[config.mk]
export PLATFORM = asap7
export DESIGN_NAME = fpga_sram_loader_flat
export DESIGN_NICKNAME = d
export VERILOG_FILES = /design/src/rtl/fpga_sram_loader_pkg.sv /design/src/rtl/fpga_sram_loader_if.sv /design/src/rtl/fpga_sram_loader_ch_mux.sv /design/src/rtl/fpga_sram_loader.sv /design/src/flat_wrapper.sv
export SDC_FILE = /design/constraint.sdc
export NUM_CORES = 1
export LEC_CHECK = 0
export BUFFER_PORTS_ARGS = -buffer_cell BUFx2_ASAP7_75t_R
export CAP_MARGIN = 20
export CORE_AREA = 1 1 15.9 16.1
export CORNER = TC
export DETAILED_ROUTE_END_ITERATION = 10
export DIE_AREA = 0 0 16.9 17.1
export GPL_TIMING_DRIVEN = 0
export PLACE_DENSITY = 0.82
export SLEW_MARGIN = 5
export SYNTH_ARGS = -nofsm -noshare
export SYNTH_HDL_FRONTEND = slang
export SYNTH_SLANG_ARGS = --single-unit
[constraint.sdc]
# times in ps, capacitances in fF
create_clock -name clk -period 350 [get_ports clk]
set_clock_uncertainty 20 [all_clocks]
set_input_delay 105 -clock clk [delete_from_list [all_inputs] [get_ports clk]]
set_output_delay 105 -clock clk [all_outputs]
set_load 2 [all_outputs]
[src/rtl/fpga_sram_loader_pkg.sv]
// Shared types for the FPGA SRAM backdoor loader: mode / host-FSM encodings and sizing helpers.
package fpga_sram_loader_pkg;

  localparam int unsigned FSL_MAX_CH = 8;

  typedef enum logic [1:0] {
    MODE_LOAD   = 2'd0,
    MODE_RUN    = 2'd1,
    MODE_LOCKED = 2'd2
  } fsl_mode_e;

  typedef enum logic [1:0] {
    HS_IDLE,
    HS_PEND,
    HS_RDCAP,
    HS_ACK
  } fsl_host_state_e;

  function automatic int unsigned fsl_ch_w(input int unsigned n);
    return (n > 1) ? $clog2(n) : 1;
  endfunction

endpackage

[src/rtl/fpga_sram_loader_if.sv]
// FPGA-host request/ack port of the SRAM loader (AXI-to-native bridge side).
interface fpga_sram_loader_if #(
  parameter int unsigned NUM_CH = 2,
  parameter int unsigned DATA_W = 32,
  parameter int unsigned ADDR_W = 15
);
  import fpga_sram_loader_pkg::*;

  localparam int unsigned CH_W = fsl_ch_w(NUM_CH);

  logic                  host_req;
  logic                  host_we;
  logic [DATA_W/8-1:0]   host_be;
  logic [CH_W-1:0]       host_ch;
  logic [ADDR_W-1:0]     host_addr;
  logic [DATA_W-1:0]     host_wdata;
  logic                  host_ack;
  logic                  host_err;
  logic [DATA_W-1:0]     host_rdata;

  modport master (
    output host_req, host_we, host_be, host_ch, host_addr, host_wdata,
    input  host_ack, host_err, host_rdata
  );

  modport slave (
    input  host_req, host_we, host_be, host_ch, host_addr, host_wdata,
    output host_ack, host_err, host_rdata
  );

endinterface

[src/rtl/fpga_sram_loader_ch_mux.sv]
// Per-channel ownership decision and SRAM strobe mux between core and latched host request.
module fpga_sram_loader_ch_mux
  import fpga_sram_loader_pkg::*;
#(
  parameter int unsigned DATA_W = 32,
  parameter int unsigned ADDR_W = 15
) (
  input  fsl_mode_e             mode,
  input  logic                  core_cs,
  input  logic                  core_we,
  input  logic [ADDR_W-1:0]     core_addr,
  input  logic [DATA_W-1:0]     core_wdata,
  input  logic                  host_sel,
  input  logic                  host_we,
  input  logic [DATA_W/8-1:0]   host_be,
  input  logic [ADDR_W-1:0]     host_addr,
  input  logic [DATA_W-1:0]     host_wdata,
  output logic                  host_grant,
  output logic                  sram_cs,
  output logic [DATA_W/8-1:0]   sram_we,
  output logic [ADDR_W-1:0]     sram_addr,
  output logic [DATA_W-1:0]     sram_wdata
);

  localparam int unsigned BE_W = DATA_W / 8;

  logic host_own;

  always_comb begin
    host_own   = (mode == MODE_LOAD) || ((mode == MODE_RUN) && !core_cs);
    host_grant = host_sel && host_own;
    sram_cs    = 1'b0;
    sram_we    = '0;
    sram_addr  = '0;
    sram_wdata = '0;
    // Core strobes are ignored in LOAD; otherwise the core always wins the channel.
    if ((mode != MODE_LOAD) && core_cs) begin
      sram_cs    = 1'b1;
      sram_we    = {BE_W{core_we}};
      sram_addr  = core_addr;
      sram_wdata = core_wdata;
    end else if (host_grant) begin
      sram_cs    = 1'b1;
      sram_we    = host_be & {BE_W{host_we}};
      sram_addr  = host_addr;
      sram_wdata = host_wdata;
    end
  end

endmodule

[src/rtl/fpga_sram_loader.sv]
// Multi-channel SRAM backdoor: mode FSM, host request FSM and per-channel muxes.
// Optional per-channel host-write checksum enabled by FPGA_SRAM_LOADER_CKSUM_EN.
module fpga_sram_loader
  import fpga_sram_loader_pkg::*;
#(
  parameter int unsigned NUM_CH = 2,
  parameter int unsigned DATA_W = 32,
  parameter int unsigned ADDR_W = 15
) (
  input  logic                         clk,
  input  logic                         cptra_rst_b,
  input  logic                         load_go,
  input  logic                         lock,
  output logic [1:0]                   mode,
  output logic                         core_hold,
  fpga_sram_loader_if.slave            hif,
  input  logic [NUM_CH-1:0]            core_cs,
  input  logic [NUM_CH-1:0]            core_we,
  input  logic [NUM_CH*ADDR_W-1:0]     core_addr,
  input  logic [NUM_CH*DATA_W-1:0]     core_wdata,
  output logic [NUM_CH*DATA_W-1:0]     core_rdata,
  output logic [NUM_CH-1:0]            sram_cs,
  output logic [NUM_CH*DATA_W/8-1:0]   sram_we,
  output logic [NUM_CH*ADDR_W-1:0]     sram_addr,
  output logic [NUM_CH*DATA_W-1:0]     sram_wdata,
  input  logic [NUM_CH*DATA_W-1:0]     sram_rdata,
  output logic [NUM_CH*32-1:0]         cksum
);

  localparam int unsigned BE_W = DATA_W / 8;
  localparam int unsigned CH_W = fsl_ch_w(NUM_CH);

  fsl_mode_e         mode_q;
  fsl_host_state_e   hs_q;
  logic              lat_we;
  logic [BE_W-1:0]   lat_be;
  logic [CH_W-1:0]   lat_ch;
  logic [ADDR_W-1:0] lat_addr;
  logic [DATA_W-1:0] lat_wdata;
  logic [NUM_CH-1:0] host_sel;
  logic [NUM_CH-1:0] host_grant;
  logic              ch_ok;
  logic [DATA_W-1:0] sel_rdata;

  assign mode       = mode_q;
  assign core_rdata = sram_rdata;

  always_comb begin
    ch_ok     = 1'b0;
    sel_rdata = '0;
    for (int unsigned c = 0; c < NUM_CH; c++) begin
      if (lat_ch == CH_W'(c)) begin
        ch_ok     = 1'b1;
        sel_rdata = sram_rdata[c*DATA_W +: DATA_W];
      end
    end
  end

  for (genvar g = 0; g < NUM_CH; g++) begin : g_ch
    assign host_sel[g] = (hs_q == HS_PEND) && (lat_ch == CH_W'(g));

    fpga_sram_loader_ch_mux #(
      .DATA_W (DATA_W),
      .ADDR_W (ADDR_W)
    ) u_ch_mux (
      .mode       (mode_q),
      .core_cs    (core_cs[g]),
      .core_we    (core_we[g]),
      .core_addr  (core_addr[g*ADDR_W +: ADDR_W]),
      .core_wdata (core_wdata[g*DATA_W +: DATA_W]),
      .host_sel   (host_sel[g]),
      .host_we    (lat_we),
      .host_be    (lat_be),
      .host_addr  (lat_addr),
      .host_wdata (lat_wdata),
      .host_grant (host_grant[g]),
      .sram_cs    (sram_cs[g]),
      .sram_we    (sram_we[g*BE_W +: BE_W]),
      .sram_addr  (sram_addr[g*ADDR_W +: ADDR_W]),
      .sram_wdata (sram_wdata[g*DATA_W +: DATA_W])
    );
  end

  // The SRAM strobe is issued from PEND itself, so PEND doubles as the access cycle.
  always_ff @(posedge clk or negedge cptra_rst_b) begin
    if (!cptra_rst_b) begin
      mode_q          <= MODE_LOAD;
      core_hold       <= 1'b1;
      hs_q            <= HS_IDLE;
      lat_we          <= 1'b0;
      lat_be          <= '0;
      lat_ch          <= '0;
      lat_addr        <= '0;
      lat_wdata       <= '0;
      hif.host_ack    <= 1'b0;
      hif.host_err    <= 1'b0;
      hif.host_rdata  <= '0;
    end else begin
      if ((mode_q != MODE_LOCKED) && lock) begin
        mode_q    <= MODE_LOCKED;
        core_hold <= 1'b0;
      end else if ((mode_q == MODE_LOAD) && load_go) begin
        mode_q    <= MODE_RUN;
        core_hold <= 1'b0;
      end

      case (hs_q)
        HS_IDLE: begin
          if (hif.host_req) begin
            lat_we    <= hif.host_we;
            lat_be    <= hif.host_be;
            lat_ch    <= hif.host_ch;
            lat_addr  <= hif.host_addr;
            lat_wdata <= hif.host_wdata;
            hs_q      <= HS_PEND;
          end
        end
        HS_PEND: begin
          if (!ch_ok || (mode_q == MODE_LOCKED)) begin
            hs_q           <= HS_ACK;
            hif.host_ack   <= 1'b1;
            hif.host_err   <= 1'b1;
            hif.host_rdata <= '0;
          end else if (|host_grant) begin
            if (lat_we) begin
              hs_q           <= HS_ACK;
              hif.host_ack   <= 1'b1;
              hif.host_err   <= 1'b0;
              hif.host_rdata <= '0;
            end else begin
              hs_q <= HS_RDCAP;
            end
          end
        end
        HS_RDCAP: begin
          hs_q           <= HS_ACK;
          hif.host_ack   <= 1'b1;
          hif.host_err   <= 1'b0;
          hif.host_rdata <= sel_rdata;
        end
        HS_ACK: begin
          hs_q         <= HS_IDLE;
          hif.host_ack <= 1'b0;
          hif.host_err <= 1'b0;
        end
        default: hs_q <= HS_IDLE;
      endcase
    end
  end

`ifdef FPGA_SRAM_LOADER_CKSUM_EN
  logic              host_wr_done;
  logic [DATA_W-1:0] wmask;
  logic [31:0]       wsum;

  assign host_wr_done = (hs_q == HS_PEND) && lat_we && (|host_grant);

  always_comb begin
    wmask = '0;
    for (int unsigned b = 0; b < BE_W; b++) begin
      wmask[b*8 +: 8] = lat_be[b] ? lat_wdata[b*8 +: 8] : 8'h00;
    end
  end

  assign wsum = 32'(wmask);

  always_ff @(posedge clk or negedge cptra_rst_b) begin
    if (!cptra_rst_b) begin
      cksum <= '0;
    end else if (host_wr_done) begin
      for (int unsigned c = 0; c < NUM_CH; c++) begin
        if (lat_ch == CH_W'(c)) begin
          cksum[c*32 +: 32] <= cksum[c*32 +: 32] + wsum;
        end
      end
    end
  end
`else
  assign cksum = '0;
`endif

endmodule
[src/flat_wrapper.sv]
// flat-port wrapper written by rule: the top's interface ports become plain ports
module fpga_sram_loader_flat import fpga_sram_loader_pkg::*;
#(
  parameter int unsigned NUM_CH = 2,
  parameter int unsigned DATA_W = 32,
  parameter int unsigned ADDR_W = 15
)
  (clk, cptra_rst_b, load_go, lock, mode, core_hold, core_cs, core_we, core_addr, core_wdata, core_rdata, sram_cs, sram_we, sram_addr, sram_wdata, sram_rdata, cksum, hif_host_req, hif_host_we, hif_host_be, hif_host_ch, hif_host_addr, hif_host_wdata, hif_host_ack, hif_host_err, hif_host_rdata);
  fpga_sram_loader_if #(.NUM_CH(NUM_CH), .DATA_W(DATA_W), .ADDR_W(ADDR_W)) hif_i ();
  input  logic clk;
  input  logic cptra_rst_b;
  input  logic load_go;
  input  logic lock;
  output logic [1:0] mode;
  output logic core_hold;
  input  logic [NUM_CH-1:0] core_cs;
  input  logic [NUM_CH-1:0] core_we;
  input  logic [NUM_CH*ADDR_W-1:0] core_addr;
  input  logic [NUM_CH*DATA_W-1:0] core_wdata;
  output logic [NUM_CH*DATA_W-1:0] core_rdata;
  output logic [NUM_CH-1:0] sram_cs;
  output logic [NUM_CH*DATA_W/8-1:0] sram_we;
  output logic [NUM_CH*ADDR_W-1:0] sram_addr;
  output logic [NUM_CH*DATA_W-1:0] sram_wdata;
  input  logic [NUM_CH*DATA_W-1:0] sram_rdata;
  output logic [NUM_CH*32-1:0] cksum;
  input wire logic [$bits(hif_i.host_req)-1:0] hif_host_req;
  input wire logic [$bits(hif_i.host_we)-1:0] hif_host_we;
  input wire logic [$bits(hif_i.host_be)-1:0] hif_host_be;
  input wire logic [$bits(hif_i.host_ch)-1:0] hif_host_ch;
  input wire logic [$bits(hif_i.host_addr)-1:0] hif_host_addr;
  input wire logic [$bits(hif_i.host_wdata)-1:0] hif_host_wdata;
  output wire logic [$bits(hif_i.host_ack)-1:0] hif_host_ack;
  output wire logic [$bits(hif_i.host_err)-1:0] hif_host_err;
  output wire logic [$bits(hif_i.host_rdata)-1:0] hif_host_rdata;
  assign hif_i.host_req = hif_host_req;
  assign hif_i.host_we = hif_host_we;
  assign hif_i.host_be = hif_host_be;
  assign hif_i.host_ch = hif_host_ch;
  assign hif_i.host_addr = hif_host_addr;
  assign hif_i.host_wdata = hif_host_wdata;
  assign hif_host_ack = hif_i.host_ack;
  assign hif_host_err = hif_i.host_err;
  assign hif_host_rdata = hif_i.host_rdata;
  fpga_sram_loader #(.NUM_CH(NUM_CH), .DATA_W(DATA_W), .ADDR_W(ADDR_W)) u_core (.clk(clk), .cptra_rst_b(cptra_rst_b), .load_go(load_go), .lock(lock), .mode(mode), .core_hold(core_hold), .hif(hif_i), .core_cs(core_cs), .core_we(core_we), .core_addr(core_addr), .core_wdata(core_wdata), .core_rdata(core_rdata), .sram_cs(sram_cs), .sram_we(sram_we), .sram_addr(sram_addr), .sram_wdata(sram_wdata), .sram_rdata(sram_rdata), .cksum(cksum));
endmodule
==> results of run 1 <==
## worst paths after layout
kind | startpoint | endpoint | slack [ps] | cells past startpoint
worst max-delay path | u_core.hs_q[0] | sram_wdata[59] | -91 | 7
worst min-delay path | cptra_rst_b | u_core.hif.host_rdata[20] | 13 | 1
worst max register to register | u_core.mode[0] | u_core.hif.host_rdata[2] | 60 | 7
worst min register to register | u_core.hif.host_ack | u_core.hif.host_ack | 35 | 1
max in group asynchronous | cptra_rst_b | u_core.lat_wdata[30] | 223 | 2
min in group clk | hif_host_addr[3] | u_core.lat_addr[3] | 34 | 2
## cells by family after synthesis
| group | Yosys count | synth area share (%) |
|---|---|---|
| AO/OA/AOI/OAI | 231 | 28.0 |
| buffers and inverters | 281 | 21.3 |
| flip-flops | 92 | 39.5 |
| other | 2 | 0.0990 |
| AND/OR/NAND/NOR | 111 | 11.1 |
## sequential cells by signal, summed over array words and instances (netlist names)
| register | count |
|---|---|
| u_core.hif.host_ack | 1 |
| u_core.lat_addr | 15 |
| u_core.lat_be | 4 |
| u_core.lat_ch | 1 |
| u_core.core_hold | 1 |
| u_core.mode | 2 |
| u_core.hif.host_rdata | 32 |
| u_core.lat_wdata | 32 |
| u_core.hs_q | 2 |
| u_core.hif.host_err | 1 |
| u_core.lat_we | 1 |
## layout make-up
type                    instances  area [um^2]  share of cell area, %
clock inverters                 3        0.248                  0.185
repair buffers                438         33.5                   25.0
tie cells                     156         6.82                   5.09
inverters                      91         4.14                   3.09
clock buffers                  13         1.34                   1.00
plain buffers                 189         15.0                   11.2
well taps                     110         3.21                   2.39
flip-flops and latches         92         34.9                   26.0
multi-input cells             342         34.9                   26.0
## cells in the mapped netlist, drive strengths merged
library cell and instances:
TIEHI 1, OAI21 11, OR3 2, NOR2 53, INV 91, NAND2 11, TIELO 1, AND3 1
AO32 127, BUF 190, AOI21 1, OA21 1, AO21 91, DFFASRHQN 92, OR2 3, AND2 39
AND4 2
## through the flow
step                      setup WS (ps)  area [um^2]  hold WS, ps  total power, mW  utilization, %
after floorplan                   0.440         95.1         33.5             1.19               -
after CTS                         -92.2          133         9.74             1.59            60.5
after global routing               -103          134         7.63             1.65            60.8
final                             -90.5          134         12.8             1.60            60.8
after detailed placement          -69.3          130         36.9             1.41            59.0
after global placement            -68.4          129         36.1             1.40            58.6
## worst max-delay path: stages (launching register included)
cell and delay, ps:
DFFASRHQNx1_ASAP7_75t_R 68, INVx2_ASAP7_75t_R 17, AND2x4_ASAP7_75t_R 21, AND4x2_ASAP7_75t_R 42, BUFx6f_ASAP7_75t_R 27, BUFx12f_ASAP7_75t_R 20
AO32x1_ASAP7_75t_R 29, BUFx3_ASAP7_75t_R 22
## layer usage
layer	global-route usage (%)	vias up	share of wire (%)
M1	-	3411	-
M2	25.7	4639	30
M3	23.2	977	43
M4	7.82	236	19
M5	5.58	0	7.0
M6	0	0	0
M7	0	-	0
## power by group through the flow
stage,Combinational [mW],Sequential [mW],Clock [mW]
after floorplan,0.633,0.561,0
after global placement,0.822,0.574,0
after detailed placement,0.837,0.573,0
after CTS,0.851,0.563,0.178
after global routing,0.897,0.571,0.186
final,0.856,0.564,0.176
## repair_timing
item	4_1_cts	5_1_grt
resized for setup	45	17
setup buffers	6	3
pin swaps	15	5
setup endpoints to repair	104	104
cloned	3	1
==> results.txt, run 1 <==
The part of the Yosys area used for sequential elements was 39.5%. Net switching is 38.8% of the power. The library cells used most frequently in the layout, excluding fill and tap cells, are BUFx2_ASAP7_75t_R (554), AO32x1_ASAP7_75t_R (98), DFFASRHQNx1_ASAP7_75t_R (92), TIEHIx1_ASAP7_75t_R (92), AO21x1_ASAP7_75t_R (89). The first-iteration detailed-routing DRC count is 199. For the clock network latency to the later pin of the worst-skew pair, the log shows 65 ps. The minimum clock period is 441 ps, and the I/O pin count is 489.

For the core footprint, the log shows 221 um^2. Dividing the detail-routed wire length by the instance count gives 2.19 um. In this run the mean area of a mapped cell was 0.123 um^2. The flow ran to the end, but the final reports show violations. After legalization and detailed placement, the total HPWL measured 2610 um.

The fraction of power consumed by combinational cells is 53.6%. For the number of max-slew violations in the final report, the log shows 0. The final total negative setup slack is -8323 ps, and the die width is 16.9 um. For the number of violations of the max-capacitance limit, the log shows 0.

The run gives 1370 um as the M3 wire length. Relative to the synthesized area, the layout overhead comes to 51.9%. The tools report the least setup slack across all paths after layout as -90.5 ps. The port buffer count is 424, and the maximum clock frequency is 2270 MHz. The final reports fail on setup timing.

Yosys attributes the largest share of cell area to DFFASRHQNx1_ASAP7_75t_R (39%), BUFx2_ASAP7_75t_R (14%), AO32x1_ASAP7_75t_R (13%). Power spread over the standard cell area amounts to 11900 nW/um^2. Total inserted antenna cells: 0. After synthesis the netlist holds a flip-flop and latch count of 92. The die covers 289 um^2. Row generation in the floorplan step produced 55 rows. The analysis attributes to cell leakage a power of 108 nW. The number of clock buffers inserted by TritonCTS is 9. Of the available clock period, the critical path in the final layout requires 126%.

For this block, the via count after detailed routing is 9263. The required time at the worst-slack endpoint was 225 ps; the global-route congestion overflow total was 0. The internal power of the cells totals 976 uW. Summed over all layers, the routed wires come to 3150 um. In this run, placement finished with an instance count of 1407. The H-tree was split into 3 levels. TritonCTS built the clock tree.

The number of warnings printed during yosys synthesis was 1. The via count of the first global-routing pass is 8708. Measured against its own limit, the worst slew margin works out to 78.1%. Leaving out fill and tap cells, the most frequent cell in the layout is BUFx2_ASAP7_75t_R. The congestion estimate from routability-driven global placement came to 0.628. IR analysis of the VDD net gives a maximum drop of 3.82 mV.

For the worst setup path, the data arrival time is 316 ps. The post-detailed-route via-to-cell ratio was 6.46; the maximum number of pins on one net before global-route repair was 44. In this run the clock root is driven by a BUFx4_ASAP7_75t_R. For the count of unresolved DRC violations after routing, the log shows 0.

The critical path startpoint category is a flop. The synthesized design devotes to its leading area cell type 39.5% of total area. Clock share of power: 11.0%. For this configuration, the core starts out at a cell density of 40.1%. The kind of critical path was flop to output port. The clock net in this run drives a total of 92 sinks. The number of standard cells in the layout, taps in and fillers out came out at 1434.

Counting distinct cell types in the post-synthesis netlist gives 26. Setup repair after global routing could not meet its margin everywhere. At the end of the flow, the number of nets in the layout was 1539. The setup-violating endpoint count in the final report was 104. The first global-routing pass estimated 4630 um of wire. Summed over all nets, the switching power comes to 619 uW. After detailed routing, the wire length on M2 is 959 um.

After detailed routing, the M4 layer carries 598 um of wire. The tools report the deepest clock path buffer count as 2. In this run the vertical extent of the chip is 17.1 um.

The number of hold-slack violations in the final timing report was 0; the global-route usage over all layers was 12.5%. In this run the remaining antenna-violating nets after routing total 0. At the pin with the least slew margin, the transition time is 70.0 ps.

The synthesized netlist occupies a cell area of 88.3 um^2. Counting every instance in the synthesized netlist gives 717. For this design, the CTS-stage hold fixing added 0 buffers. The layout filler cell count was 1221; the ratio of cells with drive above 1 in the final layout was 55.1%. Library cell with the largest summed area after synthesis: DFFASRHQNx1_ASAP7_75t_R.

Clock-pin slew was measured on the worst setup and hold paths at 27 ps. STA classifies the critical path endpoint as an output port. The largest fanout on the critical path was 8. The tightest min-delay check is of the input pin to async pin type.

The pre-antenna-repair detailed-routing pass consisted of 4 iterations. Sequential cells account for 35.4% of the total power.
(Power assumes the default switching activity.)
==> inputs of run 2 (changes only) <==
CTS_BUF_LIST = BUFx8_ASAP7_75t_R   (was unset)
PLACE_DENSITY = 0.74   (was 0.82)
==> run 2 against run 1 <==
Net effect: the run still ends with setup timing unresolved; count of clock-buffer cells in the layout decreased by 3; worst setup slack improved by 11 ps; cell count up 0.21%; critical endpoint is now sram_addr[18].
==> results.txt, run 2 (same netlist as run 1, synthesis figures left out) <==
The flow ran to the end, but the final reports show violations. The checks that failed: setup timing. Count of unresolved DRC violations after routing: 0. The routed wirelength normalized by instance count works out to 2.18 um. For the routability congestion estimate, the log shows 0.622.

The period utilization was 123%; the core footprint was 221 um^2. Per report_power, the sequential group accounts for 34.6% of the total. The cell sitting at the root of the clock tree is a BUFx8_ASAP7_75t_R. The clock-pin slew of the registers on the worst-case setup and hold paths works out to 19 ps. The first global-routing pass estimated 4630 um of wire.

Among all stages on the critical path, the largest delay is contributed by DFFASRHQNx1_ASAP7_75t_R. Areal power density over the cells: 12100 nW/um^2. The worst slew margin relative to its limit is 77.3%, and the M2 capacity usage during global routing is 25.5%. The design internal power was 1.02 mW. The number of cells on the worst reg-to-reg path is 8. Traced cell by cell, the critical path runs through INVx2 > AND2x4 > AND4x2 > BUFx6f > BUFx12f > AO32x1 > BUFx3. Row generation in the floorplan step produced 55 rows. Leaving out fill and tap cells, the most frequent cells in the layout are BUFx2_ASAP7_75t_R (521), AO32x1_ASAP7_75t_R (98), DFFASRHQNx1_ASAP7_75t_R (92), TIEHIx1_ASAP7_75t_R (92), AO21x1_ASAP7_75t_R (89).

The number of hold-slack violations in the final timing report came out at 0. The chip height was 17.1 um. The first detailed-routing pass ran for 4 iterations.

The ratio of cells with drive above 1 in the final layout is 54.9%. Kind of critical path: flop to output port. The layout filler cell count was 1265.

For this run the aggregate overflow at the end of global routing stands at 0. Cells fill 61.6% of the core in the end. The tools report the routing usage on M4 as 7.97%.

The final layout contains 1542 nets. VDD sags by at most 3.54 mV. The CTS H-tree depth came out at 3. The number of clock buffers inserted by TritonCTS was 9; the clock network latency to the later pin of the worst-skew pair was 55 ps. The static leakage power came out at 111 nW. The tools report the critical path startpoint category as a flop. The clock drives 92 sinks. The final antenna-violating net count was 0; the routing usage on M3 was 22.9%. The area growth from synthesis to final layout came out at 53.7%. The switching share of power was 38.0%; the maximum number of pins on one net before global-route repair was 44.

At the pin with the least slew margin, the transition time is 72.7 ps. For the total power, the log shows 1.64 mW. Hold is met by 24.7 ps.

The worst hold path belongs to the class input pin to async pin. The clock network burns 13.1% of the power. The via count of the first global-routing pass was 8771. Port buffering added 424 buffers.

The commonest non-fill, non-tap cell in the layout is BUFx2_ASAP7_75t_R. Across all layers, the routed design uses 9274 vias. The die covers 289 um^2. In the final layout, the registers with the most flip-flops are u_core.hif.host_rdata x32, u_core.lat_wdata x32, u_core.lat_addr x15.

Of all nets on the critical path, the largest fanout is 8. Setup violations remaining at the end of the flow were counted as 104. The tools report the maximum clock frequency as 2330 MHz. The die width is 16.9 um.

The worst register-to-register path begins at u_core.lat_ch. 0 antenna diodes ended up in the layout. No sink is reached through more buffers than the 2 on the longest clock path. Area of combinational cells with multiple inputs: 34.7 um^2. The sequential cells in the finished layout cover a total of 34.9 um^2. The least setup slack across all paths after layout is -79.6 ps. The post-detailed-route via-to-cell ratio is 6.45. For this configuration, the core starts out at a cell density of 40.1%. For the number of max-slew violations in the final report, the log shows 0. In this run the critical register-to-register path is captured at u_core.hif.host_rdata[6]. Per report_power, the combinational group accounts for 52.2% of the total.

In this run the most used layer during global routing was M2. Summed over all layers, the routed wires come to 3140 um. The minimum clock period works out to 430 ps. After routing, the total negative slack on setup checks comes to -7211 ps.

The tools report the origin of the worst setup path as u_core.hs_q[0]. The first-iteration detailed-routing DRC count is 225. The run gives 130 um^2 as the total placed instance area.

The setup check on the worst reg-to-reg path leaves a slack of 53 ps. Data on the critical path arrives at its endpoint at 305 ps. During I/O placement, the number of pins put on the boundary was 489.

STA puts the critical path data required time at 225 ps. Detailed placement finished with a half-perimeter wire length of 2610 um. Setup repair after global routing could not meet its margin everywhere.

The global-route usage over all layers was 12.5%. TritonCTS built the clock tree. Total non-filler cell area in the finished layout: 136 um^2. On the worst path, the slowest cell contributes a delay of 68 ps. STA classifies the critical path endpoint as an output port. The analysis attributes to net switching a power of 622 uW.

The tool flagged a number of max-cap violations equal to 0.
[run 2: changes by cell type in the layout (fill, tap and decap cells not counted), sizes merged]
cell     before  now
CKINVDC       0    1
INV          94   96
[run 2: critical path, delay by kind of cell, from the launching register on]
kind	cells	cell delay, ps
buffers and inverters	4	83
AND/OR/NAND/NOR	2	66
flip-flops	1	68
AO/OA/AOI/OAI	1	28
[run 2: power groups by stage]
stage / clock network (mW) / registers, mW / logic (mW)
after floorplan: 0 / 0.561 / 0.633
after global routing: 0.227 / 0.573 / 0.899
after global placement: 0 / 0.574 / 0.822
after CTS: 0.218 / 0.566 / 0.852
final: 0.215 / 0.567 / 0.855
after detailed placement: 0 / 0.574 / 0.834
[run 2: metrics by stage]
step	cells	worst slack, ps
final	1437	-79.6
after global routing	1437	-86.6
after CTS	1434	-76.8
after detailed placement	1407	-67.6
after global placement	1405	-66.6
after floorplan	871	0.440
[run 2: layout make-up]
cell class                 instances  area share (%)
multi-input combinational        342            25.5
inverter                          91            3.05
tap                              110            2.36
clock inverter                     6           0.494
sequential                        92            25.7
tie                              156            5.03
buffer                           189            11.1
timing repair buffer             441            25.5
clock buffer                      10            1.29
[run 2: worst max path at each step]
stage                                end  slack [ps]
after floorplan             sram_addr[0]         0.4
after global placement    sram_wdata[27]         -67
after detailed placement  sram_wdata[27]         -68
after CTS                 sram_wdata[27]         -77
after global routing      sram_wdata[60]         -87
final                      sram_addr[18]         -80
[run 2: repair_timing]
item                                   CTS  global route
cloned                                   2             1
pin swaps                               25            19
setup buffers                            9             3
resized for setup                       54            43
hold buffers                             0             0
endpoints found under the hold margin    0             0
setup endpoints to repair              104           104
[run 2: metal layers]
metal | part of all wire [%] | routed length (um) | vias up
M7 | 0 | 0 | -
M5 | 7.1 | 222 | 0
M4 | 18 | 576 | 239
M6 | 0 | 0 | 0
M3 | 44 | 1370 | 957
M1 | - | - | 3417
M2 | 31 | 968 | 4661
==> inputs of run 3 (changes only) <==
BUFFER_PORTS_ARGS = -buffer_cell BUFx4_ASAP7_75t_R   (was -buffer_cell BUFx2_ASAP7_75t_R)
==> run 3 against run 2 <==
Net effect: the run still ends with setup timing unresolved; count of clock-buffer cells in the layout shrank 1; die area stayed put; sequential power hardly changed; critical path depth is the same; combinational power grew 8.1%; maximum frequency increased by 0.66%.
==> results.txt, run 3 (same netlist as run 1, synthesis figures left out) <==
Of the total power, registers draw 33.2%. The logs give 295 for the first-iteration detailed-routing DRC count and 9240 for the total vias in the final route. For this run the aggregate overflow at the end of global routing stands at 0.

At the pin with the least slew margin, the transition time is 246 ps. In this run, the combinational gates consume 54.2% of the power. The repair_antennas step left the layout with diodes totalling 0. The minimum clock period was 427 ps; the setup-violating endpoint count in the final report was 104. The chip height was 17.1 um.

The critical path startpoint category was a flop. Root buffer cell: BUFx8_ASAP7_75t_R. The least setup slack across all paths after layout is -76.8 ps, and the routed wirelength normalized by instance count is 2.25 um. The via count of the first global-routing pass is 8582.

The H-tree was split into 3 levels. Largest fanout on the critical path: 8. For the iteration count of the initial detailed-routing pass, the log shows 4. The logs give 1541 for the final-stage net count and 12.6% for the clock share of power. Before CTS, the worst setup slack after placement is -71.0 ps. The tools report the beginning of the worst hold path as u_core.core_hold.

The tools report the global-route usage over all layers as 13.0%. The largest registers in the layout are u_core.hif.host_rdata x32, u_core.lat_wdata x32, u_core.lat_addr x15. The first global-routing pass estimated 4750 um of wire. In the routed design, unresolved DRC markers number 0.

The tools report the total routed wirelength as 3240 um. The final HPWL from detailed placement was 2690 um. The period utilization is 122%. The core footprint is 221 um^2, and the post-detailed-route via-to-cell ratio is 6.43.

The tools report the total non-filler cell area in the finished layout as 147 um^2. The top cell types in the final layout, fill and taps aside, are BUFx4_ASAP7_75t_R (360), BUFx2_ASAP7_75t_R (163), AO32x1_ASAP7_75t_R (98), DFFASRHQNx1_ASAP7_75t_R (92), TIEHIx1_ASAP7_75t_R (92). The slack of the worst reg-to-reg path was 52 ps. The clock reaches the later pin of the worst-skew pair after 55 ps.

The setup path with the least slack is of type flop to output port. Once detail routing completed, the nets flagged for antenna violations numbered 0. Of the total power, the share spent switching nets is 37.1%.

The cell depth of the worst min-delay path came out at 1. After detailed placement, the total cell area comes to 142 um^2. The final reports fail on setup timing. Setup repair after global routing could not meet its margin everywhere.

The flow ran to the end, but the final reports show violations. The static leakage power was 131 nW; the design internal power was 1.07 mW. The floorplan row count was 55.

Entering global routing, the biggest net connects 93 pins. The number of hold-slack violations in the final timing report was 0. The total power was 1.70 mW; the deepest clock path buffer count was 2. The port buffer count was 424; the number of violations of the max-capacitance limit was 0.

In the final layout, the share of cells above drive strength 1 is 54.9%. Counting cells, the worst reg-to-reg path comes to 8. The min-delay analysis places its worst path in the category flop to flop. The logs give 9 for the number of clock buffers inserted by TritonCTS and 92 for the number of sinks handled by clock tree synthesis.

TritonCTS built the clock tree. The worst pin sits at a relative slew slack of 23.0%. The tools report the final total negative setup slack as -6893 ps.

The worst register-to-register path begins at u_core.lat_ch. The number of max-slew violations in the final report was 0; the routability congestion estimate was 0.613. Leaving out fill and tap cells, the most frequent cell in the layout is BUFx4_ASAP7_75t_R. The tools report the end of the worst register-to-register path as u_core.hif.host_rdata[2]. Data on the critical path is required at its endpoint by 225 ps.

For hold timing, the worst endpoint is u_core.core_hold. The origin of the worst setup path is u_core.hs_q[0]. STA classifies the critical path endpoint as an output port.

Area growth from synthesis to final layout: 66.4%. After clock tree synthesis, the clock-pin slew on the worst setup and hold paths is 18 ps. At the worst endpoint, the arrival time is 302 ps.

VDD sags by at most 4.44 mV. Pin placement for this block handled 489 I/O pins. The logs give 2340 MHz for the maximum clock frequency and 289 um^2 for the die outline area.

In this run the horizontal extent of the chip is 16.9 um. Switching power total: 632 uW. In this run the power density over the cells is 11600 nW/um^2. The initial utilization of the core area, before any placement, comes to 40.1%.
[run 3: cell types whose count changed in the layout (fill, tap and decap cells not counted), moves of 2 or more]
cell	previous run	this run
BUFx24_ASAP7_75t_R	2	0
BUFx2_ASAP7_75t_R	521	163
BUFx4f_ASAP7_75t_R	2	65
BUFx6f_ASAP7_75t_R	17	15
INVx5_ASAP7_75t_R	2	4
BUFx4_ASAP7_75t_R	0	360
BUFx3_ASAP7_75t_R	86	25
[run 3: worst max-delay path by stage]
| stage | endpoint | slack (ps) | cells after the start |
|---|---|---|---|
| floorplan | sram_addr[0] | 0.4 | 5 |
| global placement | sram_wdata[27] | -71 | 7 |
| detailed placement | sram_wdata[27] | -71 | 7 |
| CTS | sram_wdata[60] | -77 | 7 |
| global route | sram_wdata[60] | -87 | 7 |
| finish | sram_wdata[34] | -77 | 7 |
[run 3: power groups by stage]
stage | clock [mW] | combinational (mW) | sequential (mW)
after CTS | 0.218 | 0.916 | 0.565
after global placement | 0 | 0.890 | 0.573
after floorplan | 0 | 0.633 | 0.561
final | 0.215 | 0.924 | 0.566
after detailed placement | 0 | 0.900 | 0.573
after global routing | 0.227 | 0.968 | 0.572
[run 3: critical path: stages, from the launching register on]
cell and delay [ps]:
DFFASRHQNx1_ASAP7_75t_R 62, INVx1_ASAP7_75t_R 17, AND2x2_ASAP7_75t_R 24, AND4x2_ASAP7_75t_R 44
BUFx6f_ASAP7_75t_R 26, BUFx6f_ASAP7_75t_R 20, AO32x1_ASAP7_75t_R 29, BUFx4f_ASAP7_75t_R 22
[run 3: final cells by class]
type,instances,area [um^2]
clock buffer,9,1.57
fill,1256,73.6
multi-input combinational,342,34.7
buffer,188,14.9
timing repair buffer,441,46.0
tap,110,3.21
sequential,92,34.9
tie,156,6.82
clock inverter,7,0.816
inverter,91,4.13
[run 3: routing by layer]
layer / wire, um / share of wire (%) / GRT usage (%) / vias up
M3: 1370 / 42 / 23.1 / 885
M6: 0 / 0 / 0 / 0
M4: 612 / 19 / 8.57 / 248
M1: - / - / - / 3415
M5: 242 / 7.5 / 6.15 / 0
M7: 0 / 0 / 0 / -
M2: 1010 / 31 / 27.2 / 4692
[run 3: through the flow]
step / util (%) / hold WS [ps] / std cells
after floorplan: - / 33.5 / 871
after global placement: 64.2 / 35.7 / 1405
after detailed placement: 64.2 / 36.0 / 1405
after CTS: 66.4 / 35.4 / 1434
after global routing: 66.6 / 36.7 / 1436
final: 66.6 / 34.6 / 1436
[run 3: what timing repair did]
item | in CTS | in global routing
cloned | 2 | 0
hold buffers | 0 | 0
setup endpoints to repair | 104 | 104
setup buffers | 11 | 4
gates resized for setup | 61 | 30
pin swaps | 23 | 21
